This run uses the ASAP7 PDK with modified .lib files. The gates' delay, capacitance and power values were changed, so the results differ from those of the original ASAP7. The other PDK files (.lef, .gds, wire RC) are unchanged.

--- src/rtl/calc_control_n.sv ---
// Keypad sequencing FSM for the calculator datapath.
// All command pulses, counters and display select are registered.
module calc_control_n #(
  parameter int MAX_DIGITS = 4,
  parameter int DIG_CW     = 3,
  parameter bit CHAIN_EN   = 1'b1
) (
  input  logic              clock,
  input  logic              reset_in,
  input  logic              clr_in,
  input  logic              dig_in,
  input  logic              sub_in,
  input  logic              op_in,
  input  logic              ex_in,
  input  logic              bksp_in,
  input  logic              MR_in,
  input  logic              MS_in,
  input  logic              MC_in,
  input  logic              err_in,
  output logic              load_A,
  output logic              load_B,
  output logic              bksp_A,
  output logic              bksp_B,
  output logic              load_A_mem,
  output logic              load_B_mem,
  output logic              load_A_res,
  output logic              load_op,
  output logic              execute,
  output logic              load_mem,
  output logic              clear_mem,
  output logic              clear_ops,
  output logic [1:0]        disp_sel,
  output logic [DIG_CW-1:0] digits_A,
  output logic [DIG_CW-1:0] digits_B,
  output logic [2:0]        state_out
);

  typedef enum logic [2:0] {
    START    = 3'd0,
    OP_A     = 3'd1,
    OP_A_NEG = 3'd2,
    OPERATOR = 3'd3,
    OP_B     = 3'd4,
    OP_B_NEG = 3'd5,
    RESULT   = 3'd6,
    ERROR    = 3'd7
  } state_t;

  typedef enum logic [2:0] {
    K_NONE, K_CLR, K_EX, K_OP,
    K_SUB, K_DIG, K_MR, K_BKSP
  } key_t;

  localparam logic [DIG_CW-1:0] DMAX = DIG_CW'(MAX_DIGITS);
  localparam logic [DIG_CW-1:0] DONE = DIG_CW'(1);
  localparam logic [DIG_CW-1:0] DZRO = '0;

  state_t            state, state_d;
  key_t              key;
  logic [DIG_CW-1:0] cnt_a_d, cnt_b_d;
  logic              la_d, lb_d, ba_d, bb_d;
  logic              lam_d, lbm_d, lar_d, lop_d;
  logic              exe_d, lm_d, cm_d, co_d;
  logic [1:0]        disp_d;
  logic              rst_q;

  assign state_out = state;

  always_comb begin
    key = K_NONE;
    priority case (1'b1)
      clr_in:  key = K_CLR;
      ex_in:   key = K_EX;
      op_in:   key = K_OP;
      sub_in:  key = K_SUB;
      dig_in:  key = K_DIG;
      MR_in:   key = K_MR;
      bksp_in: key = K_BKSP;
      default: key = K_NONE;
    endcase
  end

  always_comb begin
    state_d = state;
    cnt_a_d = digits_A;
    cnt_b_d = digits_B;
    la_d    = 1'b0;
    lb_d    = 1'b0;
    ba_d    = 1'b0;
    bb_d    = 1'b0;
    lam_d   = 1'b0;
    lbm_d   = 1'b0;
    lar_d   = 1'b0;
    lop_d   = 1'b0;
    exe_d   = 1'b0;
    cm_d    = MC_in;
    lm_d    = MS_in && (state != ERROR);
    co_d    = rst_q;
    if (state == RESULT && err_in) begin
      // ALU fault wins over every key sampled alongside it
      state_d = ERROR;
      lm_d    = 1'b0;
    end else if (key == K_CLR) begin
      co_d    = 1'b1;
      cnt_a_d = DZRO;
      cnt_b_d = DZRO;
      state_d = START;
    end else begin
      case (state)
        START, OP_A_NEG: begin
          case (key)
            K_SUB, K_BKSP: begin
              if (state == START && key == K_SUB) begin
                la_d    = 1'b1;
                state_d = OP_A_NEG;
              end else if (state == OP_A_NEG) begin
                ba_d    = 1'b1;
                state_d = START;
              end
            end
            K_DIG: begin
              la_d    = 1'b1;
              cnt_a_d = DONE;
              state_d = OP_A;
            end
            K_MR: begin
              lam_d   = 1'b1;
              cnt_a_d = DMAX;
              state_d = OP_A;
            end
            default: ;
          endcase
        end
        OP_A: begin
          case (key)
            K_DIG: if (digits_A < DMAX) begin
              la_d    = 1'b1;
              cnt_a_d = digits_A + DONE;
            end
            K_BKSP: if (digits_A != DZRO) begin
              ba_d    = 1'b1;
              cnt_a_d = digits_A - DONE;
            end
            K_MR: begin
              lam_d   = 1'b1;
              cnt_a_d = DMAX;
            end
            K_OP, K_SUB: begin
              lop_d   = 1'b1;
              state_d = OPERATOR;
            end
            default: ;
          endcase
        end
        OPERATOR, OP_B_NEG: begin
          case (key)
            K_OP: if (state == OPERATOR) lop_d = 1'b1;
            K_SUB, K_BKSP: begin
              if (state == OPERATOR && key == K_SUB) begin
                lb_d    = 1'b1;
                state_d = OP_B_NEG;
              end else if (state == OP_B_NEG) begin
                bb_d    = 1'b1;
                state_d = OPERATOR;
              end
            end
            K_DIG: begin
              lb_d    = 1'b1;
              cnt_b_d = DONE;
              state_d = OP_B;
            end
            K_MR: begin
              lbm_d   = 1'b1;
              cnt_b_d = DMAX;
              state_d = OP_B;
            end
            default: ;
          endcase
        end
        OP_B: begin
          case (key)
            K_EX: begin
              exe_d   = 1'b1;
              state_d = RESULT;
            end
            K_DIG: if (digits_B < DMAX) begin
              lb_d    = 1'b1;
              cnt_b_d = digits_B + DONE;
            end
            K_BKSP: if (digits_B != DZRO) begin
              bb_d    = 1'b1;
              cnt_b_d = digits_B - DONE;
            end
            K_MR: begin
              lbm_d   = 1'b1;
              cnt_b_d = DMAX;
            end
            default: ;
          endcase
        end
        RESULT: begin
          if (key == K_OP && CHAIN_EN) begin
            lar_d   = 1'b1;
            lop_d   = 1'b1;
            cnt_a_d = DMAX;
            cnt_b_d = DZRO;
            state_d = OPERATOR;
          end
        end
        default: ;
      endcase
    end
  end

  always_comb begin
    disp_d = 2'b00;
    case (state_d)
      START, OP_A, OP_A_NEG:    disp_d = 2'b00;
      OPERATOR, OP_B, OP_B_NEG: disp_d = 2'b01;
      RESULT:                   disp_d = 2'b10;
      default:                  disp_d = 2'b11;
    endcase
  end

  always_ff @(posedge clock) begin
    if (reset_in) begin
      state      <= START;
      digits_A   <= DZRO;
      digits_B   <= DZRO;
      disp_sel   <= 2'b00;
      load_A     <= 1'b0;
      load_B     <= 1'b0;
      bksp_A     <= 1'b0;
      bksp_B     <= 1'b0;
      load_A_mem <= 1'b0;
      load_B_mem <= 1'b0;
      load_A_res <= 1'b0;
      load_op    <= 1'b0;
      execute    <= 1'b0;
      load_mem   <= 1'b0;
      clear_mem  <= 1'b0;
      clear_ops  <= 1'b0;
      rst_q      <= 1'b1;
    end else begin
      state      <= state_d;
      digits_A   <= cnt_a_d;
      digits_B   <= cnt_b_d;
      disp_sel   <= disp_d;
      load_A     <= la_d;
      load_B     <= lb_d;
      bksp_A     <= ba_d;
      bksp_B     <= bb_d;
      load_A_mem <= lam_d;
      load_B_mem <= lbm_d;
      load_A_res <= lar_d;
      load_op    <= lop_d;
      execute    <= exe_d;
      load_mem   <= lm_d;
      clear_mem  <= cm_d;
      clear_ops  <= co_d;
      rst_q      <= 1'b0;
    end
  end

endmodule

--- config.mk ---
export PLATFORM = asap7
export DESIGN_NAME = calc_control_n
export DESIGN_NICKNAME = d
export VERILOG_FILES = /design/src/rtl/calc_control_n.sv
export SDC_FILE = /design/constraint.sdc
export NUM_CORES = 1
export LEC_CHECK = 0
export BC_NLDM_LIB_FILES = /design/modified/asap7sc7p5t_AO_RVT_FF_nldm_211120.lib /design/modified/asap7sc7p5t_INVBUF_RVT_FF_nldm_220122.lib /design/modified/asap7sc7p5t_OA_RVT_FF_nldm_211120.lib /design/modified/asap7sc7p5t_SIMPLE_RVT_FF_nldm_211120.lib /design/modified/asap7sc7p5t_SEQ_RVT_FF_nldm_220123.lib
export BUFFER_PORTS_ARGS = -buffer_cell BUFx4_ASAP7_75t_R
export CAP_MARGIN = 15
export CORE_MARGIN = 1.5
export CORE_UTILIZATION = 50
export CORNER = BC
export DETAILED_ROUTE_END_ITERATION = 12
export MAX_ROUTING_LAYER = M5
export PLACE_DENSITY = 0.73
export SYNTH_ARGS = -nofsm -noshare
export SYNTH_HDL_FRONTEND = slang
export SYNTH_SLANG_ARGS = --single-unit
--- constraint.sdc ---
# times in ps, capacitances in fF
create_clock -name clock -period 527 [get_ports clock]
set_clock_uncertainty 10 [all_clocks]
set_input_delay 52.7 -clock clock [delete_from_list [all_inputs] [get_ports clock]]
set_output_delay 52.7 -clock clock [all_outputs]
set_load 1 [all_outputs]
--- asap7_excerpts/config.mk ---
# From asap7/config.mk (excerpt)
# A value set with ?= is a default, which the design's own settings replace.
export DONT_USE_CELLS          = *x1p*_ASAP7* *xp*_ASAP7*
export DONT_USE_CELLS          += SDF* ICG*
export MIN_ROUTING_LAYER       ?= M2
export MIN_CLK_ROUTING_LAYER   ?= M4
export MAX_ROUTING_LAYER       ?= M7
--- asap7_excerpts/tech.lef ---
# From asap7/lef/asap7_tech_1x_201209.lef (excerpt)
LAYER M2
  TYPE ROUTING ;
  DIRECTION HORIZONTAL ;
  WIDTH 0.018 ;
  PITCH 0.045 0.036 ;
END M2
LAYER M3
  TYPE ROUTING ;
  DIRECTION VERTICAL ;
  PITCH 0.036 ;
  WIDTH 0.018 ;
END M3
LAYER M4
  TYPE ROUTING ;
  DIRECTION HORIZONTAL ;
  PITCH 0.048 ;
  WIDTH 0.024 ;
END M4
LAYER M5
  TYPE ROUTING ;
  DIRECTION VERTICAL ;
  PITCH 0.048 ;
  WIDTH 0.024 ;
END M5
LAYER M6
  TYPE ROUTING ;
  DIRECTION HORIZONTAL ;
  PITCH 0.064 ;
  WIDTH 0.032 ;
END M6
LAYER M7
  TYPE ROUTING ;
  DIRECTION VERTICAL ;
  PITCH 0.064 ;
  WIDTH 0.032 ;
  TYPE ROUTING ;
  DIRECTION VERTICAL ;
END M7
# From asap7/lef/asap7sc7p5t_28_R_1x_220121a.lef (excerpt)
SITE asap7sc7p5t
  CLASS CORE ;
  SIZE 0.054 BY 0.270 ;
END asap7sc7p5t
--- asap7_excerpts/setRC.tcl ---
# From asap7/setRC.tcl (excerpt)
# kohm/um and fF/um, for estimates until the routed wires are extracted.
set_layer_rc -layer M2 -resistance 4.62311E-02 -capacitance 1.84542E-01
set_layer_rc -layer M3 -resistance 3.63251E-02 -capacitance 1.53955E-01
set_layer_rc -layer M4 -resistance 2.03083E-02 -capacitance 1.89434E-01
set_layer_rc -layer M5 -resistance 1.93005E-02 -capacitance 1.71593E-01
set_layer_rc -layer M6 -resistance 1.18619E-02 -capacitance 1.76146E-01
set_layer_rc -layer M7 -resistance 1.25311E-02 -capacitance 1.47030E-01
set_wire_rc -signal -resistance 3.23151E-02 -capacitance 1.73323E-01
set_wire_rc -clock -resistance 5.13971E-02 -capacitance 1.44549E-01
--- asap7_excerpts/modified/cells.lib ---
/* modified .lib (not the original values) */
/* Excerpt of the modified library that the flow read. Cells: for some kinds of gate, the type with
   the most total area after synthesis of run 1. Some cells of the worst setup path after synthesis
   of run 1 are included. Some of that path's arcs have their delay table, with only the index
   points near the path's slews and loads. Where several tables fit an arc's edges, the slowest sets
   its delay; tables that set no delay on this path are left out. Further tables are examples, with
   their first few index points only. All files have the units and conditions of the first. Other
   cells, attributes and tables are omitted. */
/* /design/modified/asap7sc7p5t_AO_RVT_FF_nldm_211120.lib (modified) */
library (asap7sc7p5t_AO_RVT_FF_nldm_211120) {
  delay_model : table_lookup;
  capacitive_load_unit (1,ff);
  leakage_power_unit : "1pW";
  time_unit : "1ps";
  voltage_unit : "1V";
  nom_voltage : 0.77;
  lu_table_template (delay_template_7x7_x1) {
    variable_1 : input_net_transition;
    variable_2 : total_output_net_capacitance;
  }
  power_lut_template (power_template_7x7_x1) {
    variable_1 : input_transition_time;
    variable_2 : total_output_net_capacitance;
  }
  cell (AO21x1_ASAP7_75t_R) {
    area : 0.08748;
    leakage_power () {
      value : 39.3672;
    }
    pin (Y) {
      direction : output;
      function : "(A1 * A2) + (B)";
      max_capacitance : 46.08;
      timing () {
        related_pin : "A2";
        timing_sense : positive_unate;
        timing_type : combinational;
        cell_fall (delay_template_7x7_x1) {
          index_1 ("5, 10, 20");
          index_2 ("0.72, 1.44");
          values ( \
            "15.2782, 17.7309", \
            "16.8311, 19.2745", \
            "19.7647, 22.2424" \
          );
        }
      }
      internal_power () {
        related_pin : "B";
        when : "(!A1 * !A2)";
        rise_power (power_template_7x7_x1) {
          index_1 ("5, 10");
          index_2 ("0.72, 1.44");
          values ( \
            "0.090931, 0.0952088", \
            "0.0865649, 0.0900849" \
          );
        }
      }
    }
    pin (A1) {
      direction : input;
      capacitance : 0.514607;
      rise_capacitance : 0.514607;
      fall_capacitance : 0.507626;
    }
    pin (A2) {
      direction : input;
      capacitance : 0.526364;
      rise_capacitance : 0.526364;
      fall_capacitance : 0.526221;
    }
    pin (B) {
      direction : input;
      capacitance : 0.526604;
      rise_capacitance : 0.520259;
      fall_capacitance : 0.526604;
    }
  }
  cell (AO31x2_ASAP7_75t_R) {
    area : 0.23328;
    pin (Y) {
      direction : output;
      function : "(A1 * A2 * A3) + (B)";
      max_capacitance : 92.16;
      timing () {
        related_pin : "A2";
        timing_sense : positive_unate;
        timing_type : combinational;
        cell_rise (delay_template_7x7_x1) {
          index_1 ("20, 40, 80");
          index_2 ("1.44, 2.88");
          values ( \
            "21.0837, 24.0081", \
            "24.2297, 27.1695", \
            "28.8204, 31.8063" \
          );
        }
      }
    }
    pin (A1) {
      direction : input;
      capacitance : 1.02639;
      rise_capacitance : 1.0128;
      fall_capacitance : 1.02639;
    }
    pin (A2) {
      direction : input;
      capacitance : 0.960866;
      rise_capacitance : 0.960866;
      fall_capacitance : 0.959505;
    }
    pin (A3) {
      direction : input;
      capacitance : 0.952508;
      rise_capacitance : 0.952508;
      fall_capacitance : 0.951205;
    }
    pin (B) {
      direction : input;
      capacitance : 0.826656;
      rise_capacitance : 0.826656;
      fall_capacitance : 0.826091;
    }
  }
}
/* /design/modified/asap7sc7p5t_INVBUF_RVT_FF_nldm_220122.lib (modified) */
library (asap7sc7p5t_INVBUF_RVT_FF_nldm_211120) {
  lu_table_template (delay_template_7x7_x1) {
    variable_1 : input_net_transition;
    variable_2 : total_output_net_capacitance;
  }
  cell (BUFx2_ASAP7_75t_R) {
    area : 0.0729;
    leakage_power () {
      value : 34.7914;
    }
    pin (Y) {
      direction : output;
      function : "A";
      max_capacitance : 92.16;
    }
    pin (A) {
      direction : input;
      capacitance : 0.669369;
      rise_capacitance : 0.669369;
      fall_capacitance : 0.668979;
    }
  }
  cell (BUFx6f_ASAP7_75t_R) {
    area : 0.1458;
    pin (Y) {
      direction : output;
      function : "A";
      max_capacitance : 184.32;
      timing () {
        related_pin : "A";
        timing_sense : positive_unate;
        timing_type : combinational;
        cell_fall (delay_template_7x7_x1) {
          index_1 ("5, 10, 20");
          index_2 ("2.88, 5.76, 11.52");
          values ( \
            "12.7117, 14.4894, 17.4767", \
            "14.568, 16.3327, 19.3421", \
            "17.9203, 19.7123, 22.6666" \
          );
        }
      }
    }
    pin (A) {
      direction : input;
      capacitance : 1.54647;
      rise_capacitance : 1.54647;
      fall_capacitance : 1.54236;
    }
  }
  cell (INVx1_ASAP7_75t_R) {
    area : 0.04374;
    leakage_power () {
      value : 11.4157;
    }
    pin (Y) {
      direction : output;
      function : "!A";
      max_capacitance : 46.08;
      timing () {
        related_pin : "A";
        timing_sense : negative_unate;
        timing_type : combinational;
        cell_rise (delay_template_7x7_x1) {
          index_1 ("5, 10");
          index_2 ("0.72, 1.44");
          values ( \
            "4.53029, 6.25288", \
            "5.8195, 7.71972" \
          );
        }
      }
    }
    pin (A) {
      direction : input;
      capacitance : 0.560647;
      rise_capacitance : 0.560616;
      fall_capacitance : 0.560647;
    }
  }
}
/* /design/modified/asap7sc7p5t_OA_RVT_FF_nldm_211120.lib (modified) */
library (asap7sc7p5t_OA_RVT_FF_nldm_211120) {
  lu_table_template (delay_template_7x7_x1) {
    variable_1 : input_net_transition;
    variable_2 : total_output_net_capacitance;
  }
  cell (OA211x2_ASAP7_75t_R) {
    area : 0.11664;
    leakage_power () {
      value : 70.3168;
    }
    pin (Y) {
      direction : output;
      function : "(A1 * B * C) + (A2 * B * C)";
      max_capacitance : 92.16;
      timing () {
        related_pin : "C";
        timing_sense : positive_unate;
        timing_type : combinational;
        when : "(A1 * A2 * B)";
        cell_fall (delay_template_7x7_x1) {
          index_1 ("5, 10, 20");
          index_2 ("2.88, 5.76, 11.52");
          values ( \
            "43.5697, 50.2606, 61.4739", \
            "45.803, 52.5125, 63.7056", \
            "50.5672, 57.2547, 68.5003" \
          );
        }
      }
    }
    pin (A1) {
      direction : input;
      capacitance : 0.541166;
      rise_capacitance : 0.536639;
      fall_capacitance : 0.541166;
    }
    pin (A2) {
      direction : input;
      capacitance : 0.570419;
      rise_capacitance : 0.570067;
      fall_capacitance : 0.570419;
    }
    pin (B) {
      direction : input;
      capacitance : 0.437017;
      rise_capacitance : 0.437017;
      fall_capacitance : 0.430291;
    }
    pin (C) {
      direction : input;
      capacitance : 0.447261;
      rise_capacitance : 0.447261;
      fall_capacitance : 0.439142;
    }
  }
}
/* /design/modified/asap7sc7p5t_SIMPLE_RVT_FF_nldm_211120.lib (modified) */
library (asap7sc7p5t_SIMPLE_RVT_FF_nldm_250407) {
  lu_table_template (delay_template_7x7) {
    variable_1 : input_net_transition;
    variable_2 : total_output_net_capacitance;
  }
  power_lut_template (power_template_7x7) {
    variable_1 : input_transition_time;
    variable_2 : total_output_net_capacitance;
  }
  cell (AND2x2_ASAP7_75t_R) {
    area : 0.08748;
    cell_leakage_power : 62.1449;
    leakage_power () {
      value : 62.1449;
    }
    pin (Y) {
      direction : output;
      function : "(A * B)";
      max_capacitance : 92.16;
      timing () {
        related_pin : "A";
        timing_sense : positive_unate;
        timing_type : combinational;
        cell_rise (delay_template_7x7) {
          index_1 ("5, 10, 20");
          index_2 ("1.44, 2.88, 5.76");
          values ( \
            "17.5918, 20.604, 25.8001", \
            "18.766, 21.7753, 26.9646", \
            "20.8615, 23.8868, 29.0915" \
          );
        }
      }
      internal_power () {
        related_pin : "B";
        rise_power (power_template_7x7) {
          index_1 ("5, 10");
          index_2 ("1.44, 2.88, 5.76");
          values ( \
            "0.496628, 0.513212, 0.529174", \
            "0.489118, 0.503614, 0.521192" \
          );
        }
      }
    }
    pin (A) {
      direction : input;
      capacitance : 0.469387;
      rise_capacitance : 0.469387;
      fall_capacitance : 0.460016;
    }
    pin (B) {
      direction : input;
      capacitance : 0.478919;
      rise_capacitance : 0.478195;
      fall_capacitance : 0.478919;
    }
  }
  cell (NAND2x1_ASAP7_75t_R) {
    area : 0.08748;
    cell_leakage_power : 31.3998;
    leakage_power () {
      value : 31.3998;
    }
    pin (Y) {
      direction : output;
      function : "(!A) + (!B)";
      max_capacitance : 46.08;
      timing () {
        related_pin : "A";
        timing_sense : negative_unate;
        timing_type : combinational;
        cell_rise (delay_template_7x7) {
          index_1 ("5, 10, 20");
          index_2 ("0.72, 1.44");
          values ( \
            "8.53043, 10.7329", \
            "10.3334, 12.549", \
            "13.5237, 16.16" \
          );
        }
      }
    }
    pin (A) {
      direction : input;
      capacitance : 0.863184;
      rise_capacitance : 0.863184;
      fall_capacitance : 0.836248;
    }
    pin (B) {
      direction : input;
      capacitance : 0.86444;
      rise_capacitance : 0.863152;
      fall_capacitance : 0.86444;
    }
  }
  cell (NOR2x1_ASAP7_75t_R) {
    area : 0.08748;
    cell_leakage_power : 34.4047;
    leakage_power () {
      value : 34.4047;
    }
    pin (Y) {
      direction : output;
      function : "(!A * !B)";
      max_capacitance : 46.08;
    }
    pin (A) {
      direction : input;
      capacitance : 1.20928;
      rise_capacitance : 1.16855;
      fall_capacitance : 1.20928;
    }
    pin (B) {
      direction : input;
      capacitance : 1.22565;
      rise_capacitance : 1.22565;
      fall_capacitance : 1.22348;
    }
  }
  cell (NOR3x1_ASAP7_75t_R) {
    area : 0.16038;
    pin (Y) {
      direction : output;
      function : "(!A * !B * !C)";
      max_capacitance : 46.08;
      timing () {
        related_pin : "C";
        timing_sense : negative_unate;
        timing_type : combinational;
        cell_rise (delay_template_7x7) {
          index_1 ("20, 40");
          index_2 ("2.88, 5.76, 11.52");
          values ( \
            "24.7036, 35.3428, 56.4699", \
            "28.4475, 39.971, 61.3631" \
          );
        }
      }
    }
    pin (A) {
      direction : input;
      capacitance : 1.59311;
      rise_capacitance : 1.59311;
      fall_capacitance : 1.58788;
    }
    pin (B) {
      direction : input;
      capacitance : 1.5501;
      rise_capacitance : 1.49541;
      fall_capacitance : 1.5501;
    }
    pin (C) {
      direction : input;
      capacitance : 1.50649;
      rise_capacitance : 1.44585;
      fall_capacitance : 1.50649;
    }
  }
  cell (OR3x1_ASAP7_75t_R) {
    area : 0.08748;
    pin (Y) {
      direction : output;
      function : "(A) + (B) + (C)";
      max_capacitance : 46.08;
      timing () {
        related_pin : "C";
        timing_sense : positive_unate;
        timing_type : combinational;
        cell_fall (delay_template_7x7) {
          index_1 ("5, 10, 20");
          index_2 ("0.72, 1.44");
          values ( \
            "25.87, 29.2329", \
            "27.0286, 30.3902", \
            "29.2591, 32.6052" \
          );
        }
      }
    }
    pin (A) {
      direction : input;
      capacitance : 0.745212;
      rise_capacitance : 0.745212;
      fall_capacitance : 0.743812;
    }
    pin (B) {
      direction : input;
      capacitance : 0.699033;
      rise_capacitance : 0.685664;
      fall_capacitance : 0.699033;
    }
    pin (C) {
      direction : input;
      capacitance : 0.736746;
      rise_capacitance : 0.721806;
      fall_capacitance : 0.736746;
    }
  }
  cell (OR4x1_ASAP7_75t_R) {
    area : 0.10206;
    cell_leakage_power : 28.6818;
    leakage_power () {
      value : 28.6818;
    }
    pin (Y) {
      direction : output;
      function : "(A) + (B) + (C) + (D)";
      max_capacitance : 46.08;
    }
    pin (A) {
      direction : input;
      capacitance : 0.7489;
      rise_capacitance : 0.7489;
      fall_capacitance : 0.747133;
    }
    pin (B) {
      direction : input;
      capacitance : 0.699555;
      rise_capacitance : 0.686444;
      fall_capacitance : 0.699555;
    }
    pin (C) {
      direction : input;
      capacitance : 0.698061;
      rise_capacitance : 0.683619;
      fall_capacitance : 0.698061;
    }
    pin (D) {
      direction : input;
      capacitance : 0.718705;
      rise_capacitance : 0.703004;
      fall_capacitance : 0.718705;
    }
  }
  cell (OR5x1_ASAP7_75t_R) {
    area : 0.11664;
    pin (Y) {
      direction : output;
      function : "(A) + (B) + (C) + (D) + (E)";
      max_capacitance : 46.08;
      timing () {
        related_pin : "E";
        timing_sense : positive_unate;
        timing_type : combinational;
        cell_fall (delay_template_7x7) {
          index_1 ("10, 20, 40");
          index_2 ("0.72, 1.44, 2.88");
          values ( \
            "42.3705, 46.5195, 53.2824", \
            "44.2758, 48.4281, 55.1815", \
            "47.3906, 51.5623, 58.3226" \
          );
        }
      }
    }
    pin (A) {
      direction : input;
      capacitance : 0.646768;
      rise_capacitance : 0.646768;
      fall_capacitance : 0.644597;
    }
    pin (B) {
      direction : input;
      capacitance : 0.595625;
      rise_capacitance : 0.582636;
      fall_capacitance : 0.595625;
    }
    pin (C) {
      direction : input;
      capacitance : 0.59334;
      rise_capacitance : 0.579721;
      fall_capacitance : 0.59334;
    }
    pin (D) {
      direction : input;
      capacitance : 0.593803;
      rise_capacitance : 0.579126;
      fall_capacitance : 0.593803;
    }
    pin (E) {
      direction : input;
      capacitance : 0.64028;
      rise_capacitance : 0.624668;
      fall_capacitance : 0.64028;
    }
  }
  cell (XNOR2x2_ASAP7_75t_R) {
    area : 0.16038;
    cell_leakage_power : 63.2897;
    leakage_power () {
      value : 63.2897;
    }
    pin (Y) {
      direction : output;
      function : "(A * B) + (!A * !B)";
      max_capacitance : 92.16;
      timing () {
        related_pin : "A";
        timing_sense : non_unate;
        timing_type : combinational;
        cell_rise (delay_template_7x7) {
          index_1 ("5, 10, 20");
          index_2 ("1.44, 2.88, 5.76");
          values ( \
            "23.8456, 26.4531, 31.1345", \
            "25.1743, 27.788, 32.4647", \
            "27.4998, 30.1102, 34.799" \
          );
        }
      }
    }
    pin (A) {
      direction : input;
      capacitance : 0.995661;
      rise_capacitance : 0.989764;
      fall_capacitance : 0.995661;
    }
    pin (B) {
      direction : input;
      capacitance : 0.933193;
      rise_capacitance : 0.933193;
      fall_capacitance : 0.84476;
    }
  }
}
/* /design/modified/asap7sc7p5t_SEQ_RVT_FF_nldm_220123.lib (modified) */
library (asap7sc7p5t_SEQ_RVT_FF_nldm_220123) {
  lu_table_template (delay_template_7x7) {
    variable_1 : input_net_transition;
    variable_2 : total_output_net_capacitance;
  }
  power_lut_template (passive_power_template_7x1) {
    variable_1 : input_transition_time;
  }
  cell (DFFHQNx1_ASAP7_75t_R) {
    area : 0.2916;
    leakage_power () {
      value : 117.544;
    }
    pin (QN) {
      direction : output;
      function : "IQN";
      max_capacitance : 46.08;
      timing () {
        related_pin : "CLK";
        timing_sense : non_unate;
        timing_type : rising_edge;
        cell_rise (delay_template_7x7) {
          index_1 ("5, 10");
          index_2 ("0.72, 1.44");
          values ( \
            "45.2316, 49.6955", \
            "47.3393, 51.7499" \
          );
        }
      }
    }
    pin (CLK) {
      direction : input;
      capacitance : 0.490689;
      rise_capacitance : 0.486402;
      fall_capacitance : 0.490689;
      internal_power () {
        when : "(!D * !QN)";
        fall_power (passive_power_template_7x1) {
          index_1 ("5, 10");
          values ( \
            "0.554753, 0.550275" \
          );
        }
      }
    }
    pin (D) {
      direction : input;
      capacitance : 0.584069;
      rise_capacitance : 0.584069;
      fall_capacitance : 0.582101;
    }
    ff (IQN,IQNN) {
      clocked_on : "CLK";
      next_state : "!D";
    }
  }
}
(results with the modified .lib)
Cells and area after synthesis of run 1, for the excerpt's cell types --
Instances and area:
- DFFHQNx1 | count 24, total area 6.998 µm²
- AND2x2 | count 19, total area 1.662 µm²
- AO21x1 | count 19, total area 1.662 µm²
- INVx1 | count 32, total area 1.400 µm²
- OA211x2 | count 10, total area 1.166 µm²
- NOR2x1 | count 13, total area 1.137 µm²
- OR4x1 | count 10, total area 1.021 µm²
- NAND2x1 | count 11, total area 0.962 µm²
- BUFx2 | count 13, total area 0.948 µm²
- AO31x2 | count 4, total area 0.933 µm²
- OR5x1 | count 7, total area 0.816 µm²
- OR3x1 | count 9, total area 0.787 µm²
- NOR3x1 | count 4, total area 0.642 µm²
- XNOR2x2 | count 4, total area 0.642 µm²
- BUFx6f | count 2, total area 0.292 µm²
- types not in the excerpt (16) | count 62, total area 7.057 µm²
- all cells | count 243, total area 28.125 µm²

Worst setup path after synthesis of run 1, arc by arc --
OpenSTA, ideal clock, no wires.
Launch: kind input-to-reg, arrival at the input port 52.7 ps
Arc by arc:
- BUFx6f | arc A -> Y, transitions fall -> fall, input transition 0.0 ps, fanout 8, load capacitance 7.26 fF, arc delay 13.4 ps
- OR3x1 | arc C -> Y, transitions fall -> fall, input transition 10.4 ps, fanout 1, load capacitance 0.64 fF, arc delay 26.7 ps
- OR5x1 | arc E -> Y, transitions fall -> fall, input transition 10.7 ps, fanout 1, load capacitance 0.80 fF, arc delay 43.0 ps
- BUFx3 | arc A -> Y, transitions fall -> fall, input transition 15.5 ps, fanout 9, load capacitance 7.37 fF, arc delay 23.0 ps
- AO21x1 | arc A2 -> Y, transitions fall -> fall, input transition 16.9 ps, fanout 1, load capacitance 0.44 fF, arc delay 17.9 ps
- OA211x2 | arc C -> Y, transitions fall -> fall, input transition 6.9 ps, fanout 4, load capacitance 4.06 fF, arc delay 47.2 ps
- NOR3x1 | arc C -> Y, transitions fall -> rise, input transition 25.7 ps, fanout 3, load capacitance 3.44 fF, arc delay 27.9 ps
- AO31x2 | arc A2 -> Y, transitions rise -> rise, input transition 41.2 ps, fanout 1, load capacitance 0.58 fF, arc delay 22.6 ps
End of the path: arrival time 274.5 ps, required time 496.6 ps, setup slack 222.1 ps

(results with the modified .lib)
==> results of run 1 <==
[layer usage]
metal  GRT usage (%)  up-vias  wire length, um
M6                 -        0                0
M5              1.85        0               21
M4              1.10       22               66
M3              12.0      176              270
M7                 -        -                0
M1                 -      913                -
M2              16.7     1209              246
[kinds of logic after synthesis]
group                  Yosys count  share of synthesized area (%)
XOR/XNOR                         4                           2.28
AND/OR/NAND/NOR                104                           36.1
buffers and inverters           48                           9.69
flip-flops                      24                           24.9
AO/OA/AOI/OAI                   63                           27.0
[cell type report]
| type | instances | area [um2] | area share [%] |
|---|---|---|---|
| Timing Repair Buffer | 35 | 3.56 | 11.1 |
| Multi-Input combinational cell | 171 | 18.4 | 57.2 |
| Sequential cell | 24 | 7.00 | 21.8 |
| Clock buffer | 3 | 0.219 | 0.680 |
| Tap cell | 54 | 1.57 | 4.90 |
| Inverter | 32 | 1.40 | 4.35 |
[metrics by stage]
step	setup WS [ps]	instances	utilization, %	power, mW	area (um2)
floorplan	222	243	-	0.0766	28.1
finish	177	319	59.2	0.106	32.1
global placement	181	316	58.8	0.0832	31.9
detailed placement	178	316	58.8	0.0833	31.9
CTS	178	319	59.2	0.107	32.1
global route	168	319	59.2	0.110	32.1
[cell usage after synthesis (all sizes together)]
| cell | number |
|---|---|
| BUF | 16 |
| OR5 | 7 |
| NOR2 | 13 |
| AO32 | 7 |
| NAND2 | 11 |
| OA21 | 9 |
| OA211 | 10 |
| AND2 | 19 |
| OR2 | 4 |
| NOR3 | 4 |
| OAI22 | 1 |
| AOI211 | 2 |
| XNOR2 | 4 |
| OAI21 | 4 |
| AO21 | 19 |
| OA31 | 2 |
| AO31 | 4 |
| AOI21 | 3 |
| AND3 | 17 |
| NAND3 | 4 |
| AND4 | 4 |
| OA22 | 1 |
| OR4 | 10 |
| OR3 | 9 |
| INV | 32 |
| AOI221 | 1 |
| AND5 | 2 |
| DFFHQN | 24 |
[where the power goes]
part | internal [mW] | total (mW) | switching [mW]
Clock | 0.00594 | 0.0250 | 0.0191
Combinational | 0.0123 | 0.0271 | 0.0148
Sequential | 0.0529 | 0.0544 | 0.00148
Total | 0.0711 | 0.106 | 0.0353
[worst paths after layout]
path | start | to | depth (start not counted)
setup / recovery | state_out[2] | digits_A[2] | 6
hold reg to reg | rst_q | clear_ops | 1
setup reg to reg | state_out[2] | digits_A[2] | 6
hold / removal | reset_in | rst_q | 1
[sequential cells by signal, indices dropped and copies added (netlist names), 2 cells and up]
name	count
digits_A	3
digits_B	3
state_out	3
disp_sel	2
[worst max-delay path, cell delays in order, from the launching register on]
cell      delay [ps]
DFFHQNx1          96
INVx1             49
AND3x1            56
OAI21x1           29
NAND3x1           35
OA31x2            45
AO31x2            20
==> reports/qor.csv, run 1 <==
stage;metric;value;unit
sta;highest clock rate;2860;MHz
drt;Post-DRT Antenna Nets;0;
global_route;number of global-route vias before repair;2012;
sta;worst hold slack;10.1;ps
sta;fin crit share;66.4;%
drt;drt first-iter violations;39;
final_layout;share of post-route cells with drive strength above 1;34.7;%
critical_path;Crit path required time;547;ps
drt;DRC viols;0;
synthesis;mapped cell area;28.1;um2
floorplanning;Die ar.;110;um2
placement;Detailed Place HPWL;474;um
floorplanning;Initial Util;51.8;%
drt;via-per-instance ratio;7.27;
final_layout;Final nets;279;
sta;count of final max-slew check failures;0;
placement;Placer Congestion;0.564;
clock_network;total CTS buffers;3;
power;Max VDD drop;0.963;mV
synthesis;Syn Area/Cell;0.116;um2
floorplanning;CORE AREA;54.3;um2
sta;crit path time final;350;ps
sta;Fin. Hold Viols;0;
critical_path;Max FO, Critical Path;15;
clock_network;Longest Clk Path Bufs;2;
sta;worst rel slew slack;59.4;%
placement;Buffers on Ports;34;
power;Leakage Power;11.9;nW
global_route;Total GRT Usage;8.51;%
floorplanning;num ports;35;
synthesis;synth top area cells;DFFHQNx1, AND2x2, AO21x1;
critical_path;CP arrival;370;ps
final_layout;# diodes;0;
sta;Sum Neg Setup Slack;0;ps
floorplanning;Die X;10.5;um
run;Max-Cap Viols;0;
synthesis;yosys warns;1;
critical_path;critical setup path kind;register to register;
sta;worst slew pin tran;130;ps
clock_network;clk root buf;BUFx2;
synthesis;Synth cell types;31;
drt;Pre-Repair DR Iteration Count;4;
clock_network;H-tree levels;1;
sta;final setup fails;0;
global_route;largest net degree at the start of global routing;21;
synthesis;register area share after synthesis;24.9;%
drt;Total Wirelength;605;um
sta;RSZ-0062 raised after global routing;no;
critical_path;r2r setup slk;177;ps
critical_path;Startpoint Class;register;
synthesis;Synthesized Nets;255;
synthesis;Cells after Synth;243;
run_status;outcome;complete, no violations;
clock_network;Resized Gates After CTS;0;
floorplanning;die height;10.5;um
clock_network;Worst-path clk slew;31;ps
power;Pwr Density;3310;mW/mm2
drt;via count;2320;
floorplanning;# rows;27;
global_route;final global-route overflow total;0;
clock_network;worst skew pair latency;40;ps
synthesis;post-synth top area share;24.9;%
clock_network;CTS tree;done;
synthesis;Synth Register Bits;24;
critical_path;critical path capture point type;register;
final_layout;Filler Cell Count;304;
final_layout;area grow syn2layout;14.3;%
clock_network;CTS Sinks;24;
synthesis;post-synth top area cell;DFFHQNx1;
clock_network;Setup Buffers After CTS;0;
final_layout;most common cell after layout, fill and taps aside;BUFx4;
worst_hold_path;Hold Crit Class;input port to register;
global_route;first-pass GRT wire length;965;um
final_layout;commonest non-fill, non-tap cells in the layout;BUFx4, INVx1, DFFHQNx1, AO21x1, AND2x2;
drt;WL per Instance;1.90;um
clock_network;Post-CTS Hold Buffers;0;
(Power assumes the default switching activity.)
==> inputs of run 2 (changes only) <==
==> constraint.sdc (replaced) <==
# times in ps, capacitances in fF
create_clock -name clock -period 362 [get_ports clock]
set_clock_uncertainty 10 [all_clocks]
set_input_delay 36.2 -clock clock [delete_from_list [all_inputs] [get_ports clock]]
set_output_delay 36.2 -clock clock [all_outputs]
set_load 1 [all_outputs]
(results with the modified .lib)
==> run 2 against run 1 <==
Clock power up 47%. Final cell count is 1.9% higher. Non-clock buffer count increased by 6. Critical endpoint is now digits_A[0]. Sequential power increased by 44%. Highest routed layer unchanged. Global-route usage increased by 0.090 points. Flip-flop and latch count unchanged. Register-to-register slack worse by 110 ps. Largest cell class unchanged. Critical path depth up 1. Core utilization is 0.89 points higher. First-iteration DRC count rose by 110%.
==> reports/qor.csv, run 2 (synthesis gave the netlist of run 1 again) <==
stage;metric;value;unit
critical_path;critical path capture point type;register;
critical_path;CP arrival;312;ps
sta;RSZ-0062 raised after global routing;no;
clock_network;total CTS buffers;3;
power;Design Power;156;uW
floorplanning;Die ar.;110;um2
sta;fin crit share;82.2;%
drt;Pre-Repair DR Iteration Count;3;
clock_network;Resized Gates After CTS;0;
floorplanning;# rows;27;
drt;drt first-iter violations;83;
sta;Fin. Hold Viols;0;
clock_network;Worst-path clk slew;32;ps
drt;WL per Instance;1.88;um
clock_network;Setup Buffers After CTS;0;
floorplanning;CORE AREA;54.3;um2
sta;crit path time final;298;ps
global_route;first-pass GRT wire length;969;um
final_layout;most common cell after layout, fill and taps aside;BUFx4;
critical_path;Startpoint Class;register;
clock_network;worst skew pair latency;41;ps
clock_network;CTS tree;done;
power;Leakage Power;12.1;nW
power;Max VDD drop;1.32;mV
global_route;Total GRT Usage;8.60;%
drt;via count;2279;
placement;Placer Congestion;0.565;
critical_path;Max FO, Critical Path;19;
sta;worst slew pin tran;75.2;ps
critical_path;critical setup path kind;register to register;
sta;final setup fails;0;
floorplanning;Die X;10.5;um
drt;DRC viols;0;
clock_network;H-tree levels;1;
floorplanning;num ports;35;
clock_network;Post-CTS Hold Buffers;3;
placement;Buffers on Ports;34;
global_route;largest net degree at the start of global routing;20;
clock_network;Longest Clk Path Bufs;2;
run_status;outcome;complete, no violations;
critical_path;Crit path required time;377;ps
floorplanning;die height;10.5;um
global_route;final global-route overflow total;0;
final_layout;# diodes;0;
sta;worst hold slack;6.39;ps
final_layout;post-route insts no fill;325;
clock_network;CTS Sinks;24;
placement;Detailed Place HPWL;472;um
drt;Total Wirelength;610;um
floorplanning;Initial Util;51.8;%
sta;Sum Neg Setup Slack;0;ps
global_route;number of global-route vias before repair;1986;
final_layout;commonest non-fill, non-tap cells in the layout;BUFx4, INVx1, DFFHQNx1, AO21x1, AND2x2;
clock_network;clk root buf;BUFx2;
run;Max-Cap Viols;0;
sta;highest clock rate;3360;MHz
power;Pwr Density;4790;mW/mm2
drt;via-per-instance ratio;7.01;
final_layout;Final nets;285;
sta;count of final max-slew check failures;0;
placement;dpl cells;319;
placement;Area after DPL;32.2;um2
sta;worst rel slew slack;76.5;%
final_layout;area grow syn2layout;16.0;%
worst_hold_path;Hold Crit Class;input port to register;
final_layout;final instance area;32.6;um2
drt;Post-DRT Antenna Nets;0;
final_layout;share of post-route cells with drive strength above 1;36.2;%
[run 2: changes by cell type in the layout (fill, tap and decap cells not counted), sizes merged]
cell  before  now
BUF       38   44
[run 2: path summary, 6_finish.rpt]
kind           startpoint     endpoint  slack (ps)  depth (start not counted)
max          state_out[0]  digits_A[0]          64                          7
min              reset_in        rst_q           6                          2
max reg2reg  state_out[0]  digits_A[0]          64                          7
min reg2reg         rst_q    clear_ops          34                          1
[run 2: cell type report]
type / count / area, um2
fillers: 297 / 21.7
inverters: 32 / 1.40
well taps: 54 / 1.57
flip-flops and latches: 24 / 7.00
multi-input cells: 171 / 18.4
repair buffers: 41 / 4.04
clock buffers: 3 / 0.219
[run 2: critical path: stages (launching register included)]
cell and delay [ps]:
DFFHQNx1 55, BUFx3 29, INVx1 30, AND3x1 30
AO21x1 22, OA211x2 49, OR4x1 42, OAI21x1 10
[run 2: through the flow]
step / util (%) / setup slack, ps
after floorplan: - / 73.6
after global placement: 59.3 / 39.0
after detailed placement: 59.3 / 35.1
after CTS: 60.1 / 67.9
after global routing: 60.1 / 56.1
final: 60.1 / 64.4
[run 2: metal layers]
metal  routed length, um  track usage [%]  up-vias
M7                     0                -        -
M2                   262             16.7     1173
M1                     -                -      925
M4                    50            0.767       20
M6                     0                -        0
M5                    22             2.30        0
M3                   274             12.3      161
[run 2: report_power, final]
| part | switching (mW) | internal, mW |
|---|---|---|
| combinational | 0.0222 | 0.0186 |
| sequential | 0.00163 | 0.0770 |
| clock | 0.0281 | 0.00864 |
